**src/rtl/vga_timing_ctrl.sv**
```systemverilog
// 640x480@60 raster timing generator; issues pixel coordinates to the page generators
// and re-times their pixel data so RGB and sync reach the connector on the same clock.
module vga_timing_ctrl #(
  parameter int H_VISIBLE = 640,
  parameter int H_FRONT   = 16,
  parameter int H_SYNC    = 96,
  parameter int H_BACK    = 48,
  parameter int V_VISIBLE = 480,
  parameter int V_FRONT   = 10,
  parameter int V_SYNC    = 2,
  parameter int V_BACK    = 33,
  parameter bit SYNC_POL  = 1'b0,
  parameter int PIX_LAT   = 1
) (
  input  logic        vga_clk,
  input  logic        vga_rst_n,
  output logic [9:0]  x_pos,
  output logic [9:0]  y_pos,
  output logic        frame_start,
  input  logic [11:0] pixel_data,
  output logic [3:0]  vga_r,
  output logic [3:0]  vga_g,
  output logic [3:0]  vga_b,
  output logic        vga_hs,
  output logic        vga_vs,
  output logic        vga_de
);

  localparam int H_TOTAL = H_VISIBLE + H_FRONT + H_SYNC + H_BACK;
  localparam int V_TOTAL = V_VISIBLE + V_FRONT + V_SYNC + V_BACK;

  localparam logic [9:0] H_MAX  = 10'(H_TOTAL - 1);
  localparam logic [9:0] H_FP_S = 10'(H_VISIBLE);
  localparam logic [9:0] H_SY_S = 10'(H_VISIBLE + H_FRONT);
  localparam logic [9:0] H_BP_S = 10'(H_VISIBLE + H_FRONT + H_SYNC);
  localparam logic [9:0] V_MAX  = 10'(V_TOTAL - 1);
  localparam logic [9:0] V_FP_S = 10'(V_VISIBLE);
  localparam logic [9:0] V_SY_S = 10'(V_VISIBLE + V_FRONT);
  localparam logic [9:0] V_BP_S = 10'(V_VISIBLE + V_FRONT + V_SYNC);

  typedef enum logic [1:0] {PH_VIS, PH_FRONT, PH_SYNC, PH_BACK} phase_t;

  logic [9:0] r_h_cnt, r_v_cnt;
  logic [9:0] w_h_nxt, w_v_nxt;
  logic       w_h_last, w_v_last;
  phase_t     w_h_phase, w_v_phase;
  logic       w_vis0, w_hs0, w_vs0;

  logic [PIX_LAT-1:0] r_vis_pipe, r_hs_pipe, r_vs_pipe;
  logic               w_vis_d, w_hs_d, w_vs_d;

  assign w_h_last = (r_h_cnt == H_MAX);
  assign w_v_last = (r_v_cnt == V_MAX);
  assign w_h_nxt  = w_h_last ? 10'd0 : r_h_cnt + 10'd1;
  assign w_v_nxt  = !w_h_last ? r_v_cnt : (w_v_last ? 10'd0 : r_v_cnt + 10'd1);

  always_ff @(posedge vga_clk or negedge vga_rst_n) begin
    if (!vga_rst_n) begin
      r_h_cnt     <= '0;
      r_v_cnt     <= '0;
      frame_start <= 1'b0;
    end else begin
      r_h_cnt     <= w_h_nxt;
      r_v_cnt     <= w_v_nxt;
      // Registered from the next count so it lines up with the (0,0) request itself.
      frame_start <= (w_h_nxt == 10'd0) && (w_v_nxt == 10'd0);
    end
  end

  // Phases are pure decodes of the counters; the vertical one moves only when v_cnt does.
  always_comb begin
    w_h_phase = PH_BACK;
    if (r_h_cnt < H_FP_S)      w_h_phase = PH_VIS;
    else if (r_h_cnt < H_SY_S) w_h_phase = PH_FRONT;
    else if (r_h_cnt < H_BP_S) w_h_phase = PH_SYNC;
  end

  always_comb begin
    w_v_phase = PH_BACK;
    if (r_v_cnt < V_FP_S)      w_v_phase = PH_VIS;
    else if (r_v_cnt < V_SY_S) w_v_phase = PH_FRONT;
    else if (r_v_cnt < V_BP_S) w_v_phase = PH_SYNC;
  end

  assign x_pos  = (w_h_phase == PH_VIS) ? r_h_cnt : 10'd0;
  assign y_pos  = (w_v_phase == PH_VIS) ? r_v_cnt : 10'd0;
  assign w_vis0 = (w_h_phase == PH_VIS) && (w_v_phase == PH_VIS);
  assign w_hs0  = (w_h_phase == PH_SYNC) ? SYNC_POL : ~SYNC_POL;
  assign w_vs0  = (w_v_phase == PH_SYNC) ? SYNC_POL : ~SYNC_POL;

  // Delay control by the page generator latency so it meets the matching pixel_data.
  always_ff @(posedge vga_clk or negedge vga_rst_n) begin
    if (!vga_rst_n) begin
      r_vis_pipe <= '0;
      r_hs_pipe  <= {PIX_LAT{~SYNC_POL}};
      r_vs_pipe  <= {PIX_LAT{~SYNC_POL}};
    end else begin
      r_vis_pipe[0] <= w_vis0;
      r_hs_pipe[0]  <= w_hs0;
      r_vs_pipe[0]  <= w_vs0;
      for (int i = 1; i < PIX_LAT; i++) begin
        r_vis_pipe[i] <= r_vis_pipe[i-1];
        r_hs_pipe[i]  <= r_hs_pipe[i-1];
        r_vs_pipe[i]  <= r_vs_pipe[i-1];
      end
    end
  end

  assign w_vis_d = r_vis_pipe[PIX_LAT-1];
  assign w_hs_d  = r_hs_pipe[PIX_LAT-1];
  assign w_vs_d  = r_vs_pipe[PIX_LAT-1];

  always_ff @(posedge vga_clk or negedge vga_rst_n) begin
    if (!vga_rst_n) begin
      vga_r  <= '0;
      vga_g  <= '0;
      vga_b  <= '0;
      vga_de <= 1'b0;
      vga_hs <= ~SYNC_POL;
      vga_vs <= ~SYNC_POL;
    end else begin
      {vga_b, vga_g, vga_r} <= w_vis_d ? pixel_data : 12'h000;
      vga_de <= w_vis_d;
      vga_hs <= w_hs_d;
      vga_vs <= w_vs_d;
    end
  end

endmodule

```
**config.mk**
```make
export PLATFORM = asap7
export DESIGN_NAME = vga_timing_ctrl
export DESIGN_NICKNAME = d
export VERILOG_FILES = /design/src/rtl/vga_timing_ctrl.sv
export SDC_FILE = /design/constraint.sdc
export NUM_CORES = 1
export LEC_CHECK = 0
export BUFFER_PORTS_ARGS = -buffer_cell BUFx4_ASAP7_75t_R
export CORE_ASPECT_RATIO = 1.25
export CORE_MARGIN = 1.5
export CORE_UTILIZATION = 51
export CORNER = BC
export CTS_BUF_LIST = BUFx8_ASAP7_75t_R
export CTS_CLUSTER_DIAMETER = 10
export DETAILED_ROUTE_END_ITERATION = 16
export HOLD_SLACK_MARGIN = 6.0
export PLACE_DENSITY_LB_ADDON = 0.15
export SYNTH_ARGS = -nofsm -noshare
export SYNTH_HDL_FRONTEND = slang
export SYNTH_SLANG_ARGS = --single-unit
export TNS_END_PERCENT = 50
```
**constraint.sdc**
```tcl
# times in ps, capacitances in fF
create_clock -name vga_clk -period 213 [get_ports vga_clk]
set_input_delay 42.6 -clock vga_clk [delete_from_list [all_inputs] [get_ports vga_clk]]
set_output_delay 42.6 -clock vga_clk [all_outputs]
set_load 1 [all_outputs]
```
==> results.py <==
metrics = {
    "run_status": {
        "status": "finished with violations",
        "violations": "setup timing",
    },
    "cts": {
        "clock_latency_ps": 36,
        "cts_made_buffers": 5,
        "clk_pin_slew_ps": 12,
        "max-clock-path-buffers": 2,
        "clockRootBuffer": "BUFx8",
        "ctsHtreeMaxLevel": 2,
        "cts.sink_count": 39,
        "tritoncts": "done",
    },
    "critical_path": {
        "reg2reg_depth": 6,
        "critPathMaxStageDelay_ps": 42,
        "cp.buffers_inverters": 2,
        "reg2reg_to": "frame_start",
        "slowest_stage": "DFFASRHQNx1",
        "cp.required_ps": 170,
        "crit_chain": "OR2x2 -> OR3x1 -> BUFx3 -> AND3x1 -> BUFx4f",
        "start_kind": "flop",
        "crit_cells": 5,
        "ff2ff_setup_slack_ps": 0.5,
        "critPathLaunch": "r_v_cnt[5]",
        "cp_max_fo": 8,
        "arrival_ps": 177,
        "crit_path_end": "y_pos[4]",
        "end_kind": "output port",
        "critical-path-top-delay-family": "simple AND/OR/NAND/NOR gates",
        "r2r-start": "r_h_cnt[4]",
        "path_class": "reg -> out",
    },
    "place": {
        "dp.cells": 367,
        "io_buffers": 48,
        "hpwl_um": 438,
        "postPlaceCellArea_um2": 39.8,
        "globalplace.congestion": 0.508,
        "place_ws_ps": 2.63,
    },
    "power": {
        "p_seq_frac": 0.446,
        "power_frac_comb": 0.081,
        "switching_share": 0.260,
        "clock_power_share": 0.473,
        "cellPowerDensity_nw_per_um2": 10500,
        "irDropWorstVdd_uv": 4340,
        "net-switching-power_uw": 115,
        "p_int_uw": 326,
        "leakagePower_uw": 0.0265,
    },
    "logic_synthesis": {
        "synth_most_common_cell": "DFFASRHQNx1",
        "synthArstFlopShare": 1.00,
        "yosys.area.top_type": "DFFASRHQNx1",
        "ys_warn_count": 1,
        "syn_area_per_cell_um2": 0.146,
        "yosysSeqAreaShare": 0.483,
        "synth_top_flop_cell": "DFFASRHQNx1",
        "synth_top_cell_area_share": 0.483,
        "synthesis.area_um2": 30.6,
        "yosysUniqueCellTypes": 35,
        "synth-seq-cells": 39,
        "synth.top_cells.by_count": "39 x DFFASRHQNx1, 33 x INVx1, 19 x AND2x2",
        "syn_inst": 210,
        "yosys-top-cells-area": "DFFASRHQNx1 48%, AND2x2 5.4%, NOR2x1 5.1%",
    },
    "global_routing": {
        "grt_pass1_wl_um": 911,
        "track_usage": 0.0596,
        "gr-total-overflow": 0,
        "grt_max_degree": 40,
        "grt_pass1_vias": 2047,
    },
    "timing": {
        "slew-limit-headroom": 0.784,
        "hold_viol": 0,
        "fin_crit_sh": 1.03,
        "drv_slew": 0,
        "worst_pin_slew_ps": 69.1,
        "setup_viol": 7,
        "fin_crit_ps": 220,
        "layout_setup_ws_ps": -6.98,
        "setup_tns_ps": -35.4,
        "timing.fmax_ghz": 4.55,
        "holdWs_ps": 18.9,
        "skew_ps": 1.55,
        "rsz0062_at_grt": "yes",
    },
    "final_layout": {
        "antenna_cells": 0,
        "stdcell_count": 387,
        "fin_nets": 338,
        "nFillCells": 308,
        "final_area_um2": 42.2,
        "layout-drive-gt1-share": 0.418,
        "area_delta_synth_final_pct": 37.8,
    },
    "routing": {
        "drt-initial-drc-count": 55,
        "routed_via_density": 5.62,
        "drc": 0,
        "drtAntennaViolNets": 0,
        "num_vias": 2174,
        "dr.pass1.iters": 3,
        "finalWirelength_um": 550,
        "wl_per_cell_um": 1.42,
    },
    "run": {
        "maxCapViolCount": 0,
    },
    "floorplan": {
        "start_util": 0.529,
        "ios": 50,
        "coreArea_um2": 57.9,
        "die_w_um": 9.93,
        "dieArea_um2": 116,
        "die_h_um": 11.7,
        "row_count": 31,
    },
    "worst_hold_path": {
        "holdCritPathClass": "in -> async",
    },
}
## worst min-delay path by stage
stage                     slack [ps]        end       from  cells after the start
after global routing              18   vga_r[0]  vga_rst_n                      1
after detailed placement          31     vga_vs  r_vs_pipe                      1
after floorplan                   17  r_hs_pipe  vga_rst_n                      0
after CTS                         19   vga_r[0]  vga_rst_n                      1
after global placement            31     vga_vs  r_vs_pipe                      1
final                             19   vga_r[0]  vga_rst_n                      1
## power by group through the flow
| stage | Combinational (uW) | Sequential, uW | Clock (uW) |
|---|---|---|---|
| 2_1_floorplan | 14.1 | 201 | 0 |
| 3_5_place_dp | 35.8 | 201 | 0 |
| 3_3_place_gp | 35.5 | 201 | 0 |
| 5_1_grt | 37.9 | 197 | 221 |
| 6_report | 35.7 | 197 | 209 |
| 4_1_cts | 35.8 | 197 | 211 |
## area by class of cell
class | count | area (um^2) | share of cell area
sequential | 39 | 14.8 | 0.351
multi-input combinational | 121 | 13.0 | 0.308
timing repair buffer | 84 | 8.24 | 0.195
tap | 62 | 1.81 | 0.0429
tie | 40 | 1.75 | 0.0415
inverter | 33 | 1.52 | 0.0360
clock buffer | 5 | 0.875 | 0.0207
clock inverter | 3 | 0.190 | 0.00450
## registers in the layout, indices dropped and copies added, names as in the netlist
register     flops
vga_g            4
vga_hs           1
vga_de           1
r_vis_pipe       1
r_hs_pipe        1
vga_r            4
r_h_cnt         10
vga_b            4
vga_vs           1
frame_start      1
r_v_cnt         10
r_vs_pipe        1
## layout by cell type (no fill, tap or decap), drive strengths merged, types with 2 or more instances in the layout
cell type,n
OR5,3
AOI21,2
OAI21,5
OR2,4
AO21,7
AND3,9
XNOR2,6
OA211,2
OA21,2
TIEHI,39
NAND2,4
NOR3,3
NOR2,18
BUF,89
OR3,13
INV,36
OR4,9
AND5,2
AND2,19
DFFASRHQN,39
XOR2,5
## timing repair
item / 4_1_cts / 5_1_grt
endpoints found under the setup margin: 16 / 17
resized for setup: 10 / 5
setup buffers: 5 / 7
pin swaps: 5 / 5
hold buffers: 0 / 0
## cell families (layout without fill, tap and decap cells)
kind of cell,after synthesis,count (layout),synth area share
and+or+nand+nor,85,85,0.266
buffers and inverters,48,125,0.0906
DFF,39,39,0.483
AOI/OAI and AO/OA,25,25,0.0991
xor gates and xnor gates,11,11,0.0582
other,2,40,0.00286
## per-layer routing
layer  GRT usage  wire length (um)  vias to the layer above
M6             0                 0                        0
M1             -                 -                      861
M4        0.0175                41                       30
M3         0.121               279                      118
M2         0.133               208                     1165
M7             0                 0                        -
M5        0.0187                21                        0
## metrics by stage
| stage | util | power, uW |
|---|---|---|
| 6_report | 0.729 | 441 |
| 5_1_grt | 0.729 | 455 |
| 4_1_cts | 0.717 | 444 |
| 3_5_place_dp | 0.688 | 237 |
| 3_3_place_gp | 0.688 | 236 |
| 2_1_floorplan | - | 215 |
No activity file was read; power rests on OpenSTA's default activity.
